File: src/rtl/bk_adder_pkg.sv
// Shared definitions for controllers that drive the mapped 12-bit Brent-Kung adder.
// The adder netlist takes its operands bit-interleaved: bus[2k]=a[k], bus[2k+1]=b[k].
package bk_adder_pkg;

  localparam int ADD_W = 12;

  typedef logic [ADD_W:0] add_res_t;

  function automatic logic [2*ADD_W-1:0] pack_add_in(input logic [ADD_W-1:0] a,
                                                     input logic [ADD_W-1:0] b);
    logic [2*ADD_W-1:0] v;
    v = '0;
    for (int k = 0; k < ADD_W; k++) begin
      v[2*k]   = a[k];
      v[2*k+1] = b[k];
    end
    return v;
  endfunction

  function automatic logic [ADD_W-1:0] unpack_add_a(input logic [2*ADD_W-1:0] v);
    logic [ADD_W-1:0] a;
    a = '0;
    for (int k = 0; k < ADD_W; k++) a[k] = v[2*k];
    return a;
  endfunction

  function automatic logic [ADD_W-1:0] unpack_add_b(input logic [2*ADD_W-1:0] v);
    logic [ADD_W-1:0] b;
    b = '0;
    for (int k = 0; k < ADD_W; k++) b[k] = v[2*k+1];
    return b;
  endfunction

endpackage

File: src/rtl/rr_arbiter.sv
// NREQ-wide round-robin arbiter: first asserted request at or above ptr_i, wrapping.
// Purely combinational; the caller owns the pointer register.
module rr_arbiter #(
  parameter int NREQ = 4,
  parameter int IDW  = 2
) (
  input  logic [NREQ-1:0] req_i,
  input  logic [IDW-1:0]  ptr_i,
  output logic [NREQ-1:0] gnt_o,
  output logic [IDW-1:0]  gnt_idx_o
);

  logic found;
  int   cand;

  always_comb begin
    found     = 1'b0;
    cand      = 0;
    gnt_idx_o = '0;
    for (int k = 0; k < NREQ; k++) begin
      cand = int'(ptr_i) + k;
      if (cand >= NREQ) cand = cand - NREQ;
      if (!found && req_i[cand[IDW-1:0]]) begin
        found     = 1'b1;
        gnt_idx_o = cand[IDW-1:0];
      end
    end
  end

  for (genvar gi = 0; gi < NREQ; gi++) begin : g_gnt
    assign gnt_o[gi] = found & (gnt_idx_o == IDW'(gi));
  end

endmodule

File: src/rtl/bk_adder_arbiter.sv
// Round-robin front end sharing one external Brent-Kung adder among NREQ clients.
// Define BK_ADDER_ARB_RETIME_EN to add a MID register after the adder (3-cycle latency).
module bk_adder_arbiter
  import bk_adder_pkg::*;
#(
  parameter int NREQ = 4,
  parameter int W    = ADD_W,
  parameter int IDW  = 2
) (
  input  logic              clk,
  input  logic              rst,
  input  logic [NREQ-1:0]   req_valid,
  input  logic [NREQ*W-1:0] req_a,
  input  logic [NREQ*W-1:0] req_b,
  output logic [NREQ-1:0]   req_ready,
  output logic [2*W-1:0]    add_in,
  input  logic [W:0]        add_out,
  output logic              res_valid,
  input  logic              res_ready,
  output logic [W:0]        res_sum,
  output logic [IDW-1:0]    res_id
);

  logic            adv_res, adv_op, grant;
  logic [NREQ-1:0] gnt;
  logic [IDW-1:0]  gnt_idx;
  logic [W-1:0]    a_arr [NREQ];
  logic [W-1:0]    b_arr [NREQ];

  logic [IDW-1:0]  rr_ptr_q, rr_ptr_d;
  logic            op_valid_q, op_valid_d;
  logic [W-1:0]    op_a_q, op_a_d, op_b_q, op_b_d;
  logic [IDW-1:0]  op_id_q, op_id_d;
  logic            res_valid_q, res_valid_d;
  add_res_t        res_sum_q, res_sum_d;
  logic [IDW-1:0]  res_id_q, res_id_d;

  // What the RES stage loads from: OP directly, or the MID register when retimed.
  logic            feed_valid;
  add_res_t        feed_sum;
  logic [IDW-1:0]  feed_id;

  for (genvar gi = 0; gi < NREQ; gi++) begin : g_unpack
    assign a_arr[gi] = req_a[gi*W +: W];
    assign b_arr[gi] = req_b[gi*W +: W];
  end

  rr_arbiter #(.NREQ(NREQ), .IDW(IDW)) u_arb (
    .req_i     (req_valid),
    .ptr_i     (rr_ptr_q),
    .gnt_o     (gnt),
    .gnt_idx_o (gnt_idx)
  );

  assign adv_res = ~res_valid_q | res_ready;

`ifdef BK_ADDER_ARB_RETIME_EN
  logic            adv_mid;
  logic            mid_valid_q, mid_valid_d;
  add_res_t        mid_sum_q, mid_sum_d;
  logic [IDW-1:0]  mid_id_q, mid_id_d;

  assign adv_mid = ~mid_valid_q | adv_res;
  assign adv_op  = ~op_valid_q | adv_mid;

  always_comb begin
    mid_valid_d = mid_valid_q;
    mid_sum_d   = mid_sum_q;
    mid_id_d    = mid_id_q;
    if (adv_mid) begin
      mid_valid_d = op_valid_q;
      if (op_valid_q) begin
        mid_sum_d = add_out;
        mid_id_d  = op_id_q;
      end
    end
  end

  always_ff @(posedge clk) begin
    if (rst) begin
      mid_valid_q <= 1'b0;
      mid_sum_q   <= '0;
      mid_id_q    <= '0;
    end else begin
      mid_valid_q <= mid_valid_d;
      mid_sum_q   <= mid_sum_d;
      mid_id_q    <= mid_id_d;
    end
  end

  assign feed_valid = mid_valid_q;
  assign feed_sum   = mid_sum_q;
  assign feed_id    = mid_id_q;
`else
  assign adv_op     = ~op_valid_q | adv_res;
  assign feed_valid = op_valid_q;
  assign feed_sum   = add_out;
  assign feed_id    = op_id_q;
`endif

  // Ready is masked during reset so nothing appears accepted on a cycle that is discarded.
  assign grant     = adv_op & ~rst & (|req_valid);
  assign req_ready = grant ? gnt : '0;

  always_comb begin
    rr_ptr_d   = rr_ptr_q;
    op_valid_d = op_valid_q;
    op_a_d     = op_a_q;
    op_b_d     = op_b_q;
    op_id_d    = op_id_q;
    if (adv_op) begin
      op_valid_d = grant;
      if (grant) begin
        op_a_d   = a_arr[gnt_idx];
        op_b_d   = b_arr[gnt_idx];
        op_id_d  = gnt_idx;
        rr_ptr_d = (gnt_idx == IDW'(NREQ - 1)) ? '0 : gnt_idx + IDW'(1);
      end
    end
  end

  always_comb begin
    res_valid_d = res_valid_q;
    res_sum_d   = res_sum_q;
    res_id_d    = res_id_q;
    if (adv_res) begin
      res_valid_d = feed_valid;
      if (feed_valid) begin
        res_sum_d = feed_sum;
        res_id_d  = feed_id;
      end
    end
  end

  always_ff @(posedge clk) begin
    if (rst) begin
      rr_ptr_q    <= '0;
      op_valid_q  <= 1'b0;
      op_a_q      <= '0;
      op_b_q      <= '0;
      op_id_q     <= '0;
      res_valid_q <= 1'b0;
      res_sum_q   <= '0;
      res_id_q    <= '0;
    end else begin
      rr_ptr_q    <= rr_ptr_d;
      op_valid_q  <= op_valid_d;
      op_a_q      <= op_a_d;
      op_b_q      <= op_b_d;
      op_id_q     <= op_id_d;
      res_valid_q <= res_valid_d;
      res_sum_q   <= res_sum_d;
      res_id_q    <= res_id_d;
    end
  end

  assign add_in    = pack_add_in(op_a_q, op_b_q);
  assign res_valid = res_valid_q;
  assign res_sum   = res_sum_q;
  assign res_id    = res_id_q;

endmodule

File: config.mk
export PLATFORM = asap7
export DESIGN_NAME = bk_adder_arbiter
export DESIGN_NICKNAME = d
export VERILOG_FILES = /design/src/rtl/bk_adder_pkg.sv /design/src/rtl/rr_arbiter.sv /design/src/rtl/bk_adder_arbiter.sv
export SDC_FILE = /design/constraint.sdc
export NUM_CORES = 1
export LEC_CHECK = 0
export ABC_AREA = 1
export BUFFER_PORTS_ARGS = -buffer_cell BUFx3_ASAP7_75t_R
export CORE_ASPECT_RATIO = 1.5
export CORE_UTILIZATION = 38
export CORNER = TC
export CTS_CLUSTER_SIZE = 20
export DETAILED_ROUTE_END_ITERATION = 6
export PLACE_DENSITY = 0.79
export SETUP_SLACK_MARGIN = 30.0
export SYNTH_ARGS = -nofsm -noshare
export SYNTH_HDL_FRONTEND = slang
export SYNTH_SLANG_ARGS = --single-unit
File: constraint.sdc
# times in ps, capacitances in fF
create_clock -name clk -period 305 [get_ports clk]
set_input_delay 15.25 -clock clk [delete_from_list [all_inputs] [get_ports clk]]
set_output_delay 15.25 -clock clk [all_outputs]
set_load 1 [all_outputs]
# Yosys cells after proc, flatten, opt, wreduce, memory -nomap -nowiden
# Cells that the tools add are included.
dict set report word_totals {
  latch_bits 0
  output_inout_bits 44
  wordCells 78
  n_memories 0
  romBits 0
  reg_bits 45
  ram_bits 0
}
dict set report classes {
  n_bitwise 12
  order_cmp 9
  shifts 0
  n_eq_ne 3
  mux 28
  n_mul 0
  n_div 0
  addsub 8
  reduce_logical 10
}
# cell n
set ops {}
lappend ops {{12-bit binary-select mux with 2-bit select} 2}
lappend ops {{12-bit two-way mux} 4}
lappend ops {{2-bit two-way mux} 9}
lappend ops {{3-bit greater-or-equal comparator, second input constant} 4}
lappend ops {{2-bit by 3-bit < comparator with 1-bit output, second input constant} 4}
lappend ops {{1-bit binary-select mux with 2-bit select} 4}
lappend ops {{1-bit two-way mux} 8}
lappend ops {{2-bit by 1-bit subtractor with 2-bit output, second input constant} 4}
lappend ops {{2-bit by 2-bit adder with 3-bit output, second input constant} 2}
lappend ops {{1-bit AND} 6}
lappend ops {{2-bit == test, second input constant} 2}
lappend ops {{4-bit two-way mux} 1}
lappend ops {{2-bit AND reduction} 2}
lappend ops {{4-bit OR reduction} 1}
lappend ops {{2-bit by 1-bit adder with 3-bit output, second input constant} 1}
lappend ops {{2-bit by 3-bit greater-or-equal comparator with 1-bit output, second input constant} 1}
lappend ops {{1-bit logical AND} 3}
lappend ops {{1-bit logical NOT} 3}
lappend ops {{1-bit NOT} 3}
lappend ops {{2-bit NOT with 3-bit output} 1}
lappend ops {{2-bit by 1-bit adder with 2-bit output, second input constant} 1}
lappend ops {{2-bit by 1-bit == test with 1-bit output, second input constant} 1}
lappend ops {{2-bit logical NOT} 1}
lappend ops {{1-bit OR} 2}

# Logic depth before layout (Yosys ltp)
# Gate-level depths: netlist of run 1.
dict set report depth {
  word_depth 18
  mapped_depth 13
}

# Hierarchy
# A second synthesis of run 1 with hierarchy kept.
dict set report hier_totals {
  hier_cells 487
  hier_area_um2 54.004
}
# module cells_each seq_area_each_um2 n_inst area_per_inst_um2
set by_module_without_submodules {}
lappend by_module_without_submodules {bk_adder_arbiter 419 13.122 1 47.050}
lappend by_module_without_submodules {rr_arbiter 68 0.000 1 6.955}

# Worst setup path after synthesis of run 1
# No wires, ideal clock.
dict set report synth_timing {
  path_type {register to register}
  start {reg rr_ptr_q[0]}
  end {reg op_b_q[6]}
  arrival_time_ps 328.1
  stages_incl_launch_ff 13
  slack_ps -43.8
  cell_sequence {DFFHQNx1 > BUFx4f > NAND2x1 > NAND2x1 > NOR2x1 > NAND2x1 > NOR2x1 > AND2x2 > BUFx2 > OAI21x1 > AOI21x1 > OAI21x1 > NAND2x1}
}
dict set report synth_between {
  elab_chain_cells 18
  word_cells_on_any_way 40
  cone_classes {7 x add/sub; 4 x order compare; 22 x mux; 1 x bitwise; 6 x reduce/logical}
}
# element line
set synth_rtl {}
lappend synth_rtl {{from (decl)} bk_adder_arbiter.sv:30} ;# logic [IDW-1:0] rr_ptr_q, rr_ptr_d;
lappend synth_rtl {{from (signal assigned)} bk_adder_arbiter.sv:146} ;# rr_ptr_q <= rr_ptr_d;
lappend synth_rtl {{branches (longest 13 deep; another with 2-bit by 1-bit adder with 3-bit output)} --}
lappend synth_rtl {{2-bit two-way mux (*)} rr_arbiter.sv:23} ;# if (!found && req_i[cand[IDW-1:0]]) begin
lappend synth_rtl {{2-bit NOT with 3-bit output (not written as such) (*)} bk_adder_arbiter.sv:115} ;# op_b_d = b_arr[gnt_idx];
lappend synth_rtl {{12-bit binary-select mux with 2-bit select (*)} bk_adder_arbiter.sv:115}
lappend synth_rtl {{12-bit two-way mux (not written as such) (*) (2 in a row)} bk_adder_arbiter.sv:115}
lappend synth_rtl {{to (signal assigned)} bk_adder_arbiter.sv:149} ;# op_b_q <= op_b_d;
lappend synth_rtl {{to (decl)} bk_adder_arbiter.sv:32} ;# logic [W-1:0] op_a_q, op_a_d, op_b_q, op_b_d;
# Mark *: on every way between the ends. The select of a mux whose other input is x is not followed.
# A chain may end at the register's enable or synchronous reset.

# Worst setup path in the final report of run 1
dict set report layout_timing {
  start {reg rr_ptr_q[0]}
  end {out req_ready[3]}
}
dict set report layout_between {
  elab_chain_cells 17
  word_cells_on_any_way 40
  cone_classes {7 x add/sub; 4 x order compare; 1 x eq/ne; 21 x mux; 1 x bitwise; 6 x reduce/logical}
}
# element line
set layout_rtl {}
lappend layout_rtl {{branches (longest 15 deep; another with 2-bit by 1-bit adder with 3-bit output)} --}
lappend layout_rtl {{1-bit AND (*)} rr_arbiter.sv:31} ;# assign gnt_o[gi] = found & (gnt_idx_o == IDW'(gi));
lappend layout_rtl {{4-bit two-way mux (*)} bk_adder_arbiter.sv:103} ;# assign req_ready = grant ? gnt : '0;
lappend layout_rtl {{to (decl)} bk_adder_arbiter.sv:15} ;# output logic [NREQ-1:0] req_ready,
# Marked as above.

==> results.tsv, run 1 <==
metric	value	unit
setup_viol	32	
power.switching	0.904	mW
cp-end-kind	output port	
grt_pass1_vias	5414	
start_kind	flip-flop	
synth_comb_area_leader	compound AO/OA/AOI/OAI gates	
synthSimpleGateAreaFrac	31.7	%
p_leak	78.2	nW
ant_nets	0	
power_density	23400	mW/mm2
synth_cell_types	28	
synth_xor_area_share	0.311	%
cp-endpoint	req_ready[3]	
slew_headroom	65.0	%
die_x	11.5	um
ir_drop	8.86	mV
reg2reg_slack	-64	ps
outcome	finished, violations left	
r2r-end	op_a_q[6]	
violations	setup timing	
synth_compound_gate_area_share	32.9	%
start_util	38.9	%
rows	52	
drt_iter0_markers	26	
drt-wirelength-per-cell	1.92	um
worst_pin_slew	112	ps
regToRegStartpoint	rr_ptr_q[0]	
clock-sinks	45	
drive_gt1_share	53.7	%
r2r_cells	14	
place_congestion	0.539	
portBuffers	159	
cts_tree	done	
finalSetupTns	-1789	ps
power.total	1.99	mW
cts_root_buf	BUFx4	
dpl.hpwl	1170	um
n_antenna_cell	0	
grt_max_degree	35	
ys_warn_count	1	
wl	1670	um
crit_fanout	6	
crit_type	flip-flop to output port	
die-height	16.3	um
grt_pass1_wl	2560	um
finClkSkew	4.05	ps
slew_violations	0	
hp-class	input port to flip-flop	
synthToLayoutAreaGrowth	64.6	%
synth_cells	461	
place_ws	-41.2	ps
timing.hold.ws	1.02	ps
final_nets	879	
nFillCells	616	
post-route-drc-count	0	
seq_area_frac_synth	25.5	%
synth_adder_area_share	0	%
combPwrFrac	78.0	%
rsz0062_at_grt	yes	
switching_share	45.4	%
dieArea	187	um2
syn_area_per_cell	0.112	um2
intPower	1.09	mW
drv_cap	0	
period_needed	379	ps
cp-startpoint	rr_ptr_q[0]	
clkLatencyLatePin	58	ps
clkPwrFrac	6.4	%
vias	5357	
synth_area	51.6	um2
ys_ff_latch	45	
grt_usage	10.6	%
cts_made_buffers	5	
grt_overflow_total	0	
cp.required	290	ps
routed_via_density	6.17	
syn-num-nets	577	
core_region_area	133	um2
hold_viol_final	0	
drt_first_pass_iters	4	
setup_ws	-74.3	ps
crit_arrival	364	ps
final.period_utilization	124	%
clk_pin_slew	27	ps
fmax	2640	MHz
pwr-share-seq	15.6	%
h-tree-depth	2	
clk_path_buf_depth	2	
ios	160	
[what timing repair did]
item                                    CTS  global route
hold endpoints to repair                 25             0
gates cloned                              6             1
resized for setup                        34            20
setup buffers                            16             7
hold buffers                             89             0
endpoints found under the setup margin   32            32
pin swaps                                37            14
[layout make-up]
cell class	instances	area [um2]	share of cell area, %
multi-input combinational	331	35.4	41.7
timing repair buffer	323	29.6	34.9
sequential	45	13.1	15.5
tap	104	3.03	3.57
inverter	57	2.64	3.11
clock buffer	8	1.09	1.29
[state kept, by name (all words and copies together), names as in the netlist]
signal,count
op_a_q,12
op_b_q,12
res_sum,13
res_id,2
feed_id,2
feed_valid,1
rr_ptr_q,2
res_valid,1
[placed cells by master (no fill, tap or decap), types with 2 or more instances in the layout]
cell / instances
AND2x2: 11
AND2x4: 4
AND3x1: 11
AO21x1: 2
AOI21x1: 64
BUFx12f: 6
BUFx2: 91
BUFx3: 202
BUFx4: 5
BUFx6f: 25
DFFHQNx1: 44
INVx1: 51
INVx2: 3
INVx3: 2
NAND2x1: 58
NAND2x2: 14
NAND3x2: 2
NOR2x1: 48
NOR2x2: 11
OA211x2: 16
OA21x2: 3
OAI21x1: 59
OR2x2: 10
OR3x1: 13
[cell families after synthesis]
logic type                count (synthesis)
AOI/OAI and AO/OA                       146
xor gates and xnor gates                  1
DFF                                      45
and+or+nand+nor                         183
buffers and inverters                    86
[worst min-delay path by stage]
stage               startpoint         to  cells after the start
floorplan                  rst  op_b_q[0]                      2
global placement           rst  op_a_q[5]                      2
detailed placement         rst  op_a_q[5]                      2
CTS                  req_b[26]  op_b_q[2]                      5
global route         req_a[24]  op_a_q[0]                      5
finish               req_b[30]  op_b_q[6]                      5
[layer usage]
layer	track usage (%)	part of all wire, %	wire length, um
M5	4.72	7.5	125
M3	24.8	55	913
M2	19.3	30	508
M7	0	0	0
M4	2.29	7.2	120
M6	0	0	0
[Yosys cell counts, drive strengths merged]
| master | instances | share of area (%) |
|---|---|---|
| AND2 | 15 | 2.5 |
| AND3 | 11 | 1.9 |
| AND4 | 1 | 0.20 |
| AO21 | 2 | 0.34 |
| AO32 | 1 | 0.23 |
| AOI21 | 64 | 14 |
| AOI22 | 1 | 0.28 |
| BUF | 29 | 4.7 |
| DFFHQN | 45 | 25 |
| INV | 57 | 4.9 |
| NAND2 | 72 | 12 |
| NAND3 | 1 | 0.31 |
| NOR2 | 59 | 10 |
| NOR3 | 1 | 0.31 |
| OA21 | 3 | 0.59 |
| OA211 | 16 | 3.6 |
| OAI21 | 59 | 13 |
| OR2 | 10 | 1.7 |
| OR3 | 13 | 2.2 |
| XOR2 | 1 | 0.31 |
[power groups by stage]
stage / clock [mW] / combinational (mW) / sequential (mW)
after floorplan: 0 / 0.989 / 0.319
after global placement: 0 / 1.23 / 0.318
after detailed placement: 0 / 1.25 / 0.319
after CTS: 0.127 / 1.44 / 0.311
after global routing: 0.133 / 1.61 / 0.314
final: 0.126 / 1.55 / 0.311
[worst max-delay path, stage by stage (launching register included)]
cell and delay (ps):
DFFHQNx2 81, BUFx6f 33, NOR2x2 15, NOR2x1 14
NAND2x1 19, OAI21x1 23, NAND2x2 18, OAI21x1 17
BUFx6f 22, NOR2x2 16, OA21x2 26, BUFx3 18
[stage by stage]
step                cell area [um2]  std cells  util [%]
floorplan                      53.5        461         -
global placement               72.0        741      54.3
detailed placement             72.0        741      54.3
CTS                            82.9        860      62.5
global route                   84.9        868      64.0
finish                         84.9        868      64.0
No activity file was read; power rests on OpenSTA's default activity.
==> run 2: changes to the inputs <==
- SKIP_LAST_GASP: default -> 1
==> run 2 against run 1 <==
  * The run still ends with setup timing unresolved
  * Sequential share of layout area grew 0.064 points
  * Wire length shrank 0.72%
  * Sequential power is essentially flat
  * Worst setup slack hardly changed
  * Cell count stayed put
  * First-iteration DRC count is 31% higher
  * Non-clock buffer count unchanged
  * Sequential cell count unchanged
  * Count of clock-buffer cells in the layout stayed put
  * Utilization decreased by 0.26 points
  * Critical endpoint unchanged
  * Largest cell class unchanged
==> results.tsv, run 2 (same netlist as run 1, synthesis figures left out) <==
metric	value	unit	change
ir_drop	8.65	mV	-2.4%
setup_ws	-74.4	ps	-0.0445 ps
layout_common_cells	BUFx3, BUFx2, AOI21x1		
die_x	11.5	um	unchanged
slew_violations	0		unchanged
drt_first_pass_iters	4		unchanged
drive_gt1_share	53.7	%	unchanged
fmax	2640	MHz	about the same
cts_made_buffers	5		unchanged
setup_viol	32		unchanged
clkLatencyLatePin	58	ps	about the same
grt_pass1_vias	5406		-0.15%
drt_iter0_markers	34		+31%
synthToLayoutAreaGrowth	64.0	%	
finClkSkew	4.14	ps	+0.0936 ps
dieArea	187	um2	unchanged
routed_via_density	6.15		-0.35%
combPwrFrac	77.8	%	-0.2 points
final_nets	879		unchanged
ios	160		unchanged
violations	setup timing		
drv_cap	0		unchanged
final.period_utilization	124	%	about the same
portBuffers	159		unchanged
grt_overflow_total	0		unchanged
cts_root_buf	BUFx4		
outcome	finished, violations left		
grt_pass1_wl	2560	um	unchanged
period_needed	379	ps	+0.0445 ps
crit_fanout	6		unchanged
cp-end-kind	output port		
rows	52		unchanged
crit_arrival	364	ps	about the same
place_congestion	0.539		unchanged
drt-wirelength-per-cell	1.91	um	-0.72%
wl	1660	um	-0.72%
final_common_cell	BUFx3		
cp.required	290	ps	about the same
worst_pin_slew	112	ps	-0.339 ps
n_antenna_cell	0		unchanged
core_region_area	133	um2	unchanged
start_kind	flip-flop		
crit_type	flip-flop to output port		
grt_usage	10.6	%	unchanged
clk_pin_slew	27	ps	about the same
cts_tree	done		
start_util	38.9	%	unchanged
largest_register_ffs	13		unchanged
nFillCells	624		+1.3%
hp-class	input port to flip-flop		
vias	5338		-0.35%
p_leak	77.6	nW	-0.81%
clk_path_buf_depth	2		unchanged
clock-sinks	45		unchanged
power.switching	0.899	mW	-0.57%
intPower	1.07	mW	-1.6%
clkPwrFrac	6.4	%	about the same
ant_nets	0		unchanged
switching_share	45.7	%	+0.27 points
power_density	23300	mW/mm2	-0.74%
die-height	16.3	um	unchanged
hold_viol_final	0		unchanged
finalSetupTns	-1820	ps	-30.4 ps
dpl.hpwl	1170	um	unchanged
pwr-share-seq	15.8	%	+0.2 points
place_ws	-41.2	ps	unchanged
h-tree-depth	2		unchanged
slew_headroom	65.1	%	+0.11 points
grt_max_degree	35		unchanged
post-route-drc-count	0		unchanged
rsz0062_at_grt	yes		
run 2: worst paths after layout:
kind	start	to	slack [ps]	cells after the start
setup / recovery	rr_ptr_q[0]	req_ready[3]	-74	11
hold reg to reg	op_b_q[2]	op_b_q[2]	67	3
hold / removal	req_b[30]	op_b_q[6]	0.8	5
setup reg to reg	rr_ptr_q[0]	op_a_q[0]	-62	14
run 2: metrics by stage:
step	instance area, um2	utilization, %	total power, mW	hold WS [ps]	instances
after global placement	72.0	54.3	1.55	49.8	741
after floorplan	53.5	-	1.31	36.3	461
final	84.5	63.7	1.97	0.763	868
after detailed placement	72.0	54.3	1.57	49.6	741
after CTS	82.9	62.5	1.87	0.184	860
after global routing	84.5	63.7	2.03	0.403	868
run 2: routing by layer:
layer	part of all wire, %	wire [um]	global-route usage (%)	vias up
M1	-	-	-	2093
M2	30	504	19.3	2788
M3	55	908	24.8	337
M4	7.2	119	2.29	120
M5	7.5	124	4.72	0
M6	0	0	0	0
M7	0	0	0	-
run 2: cell type report:
class | count | area [um2] | area share (%)
Timing Repair Buffer | 323 | 29.2 | 34.6
Inverter | 57 | 2.64 | 3.12
Tap cell | 104 | 3.03 | 3.59
Sequential cell | 45 | 13.1 | 15.5
Multi-Input combinational cell | 331 | 35.4 | 41.9
Clock buffer | 8 | 1.09 | 1.29
run 2: what timing repair did:
item,4_1_cts,5_1_grt
hold buffers,89,0
hold endpoints to repair,25,0
resized for setup,34,15
pin swaps,34,13
gates cloned,6,1
setup buffers,16,7
endpoints found under the setup margin,32,32
run 2: critical path, cell delays in order, from the launching register on:
cell      delay, ps
DFFHQNx2         81
BUFx6f           33
NOR2x2           15
NOR2x1           14
NAND2x1          20
OAI21x1          23
NAND2x2          18
OAI21x1          17
BUFx6f           22
NOR2x2           16
OA21x2           26
BUFx3            18
run 2: power by group through the flow:
stage	clock [mW]	sequential (mW)	combinational (mW)
after floorplan	0	0.319	0.989
after global placement	0	0.318	1.23
after detailed placement	0	0.319	1.25
after CTS	0.127	0.311	1.44
after global routing	0.133	0.314	1.58
final	0.126	0.311	1.53
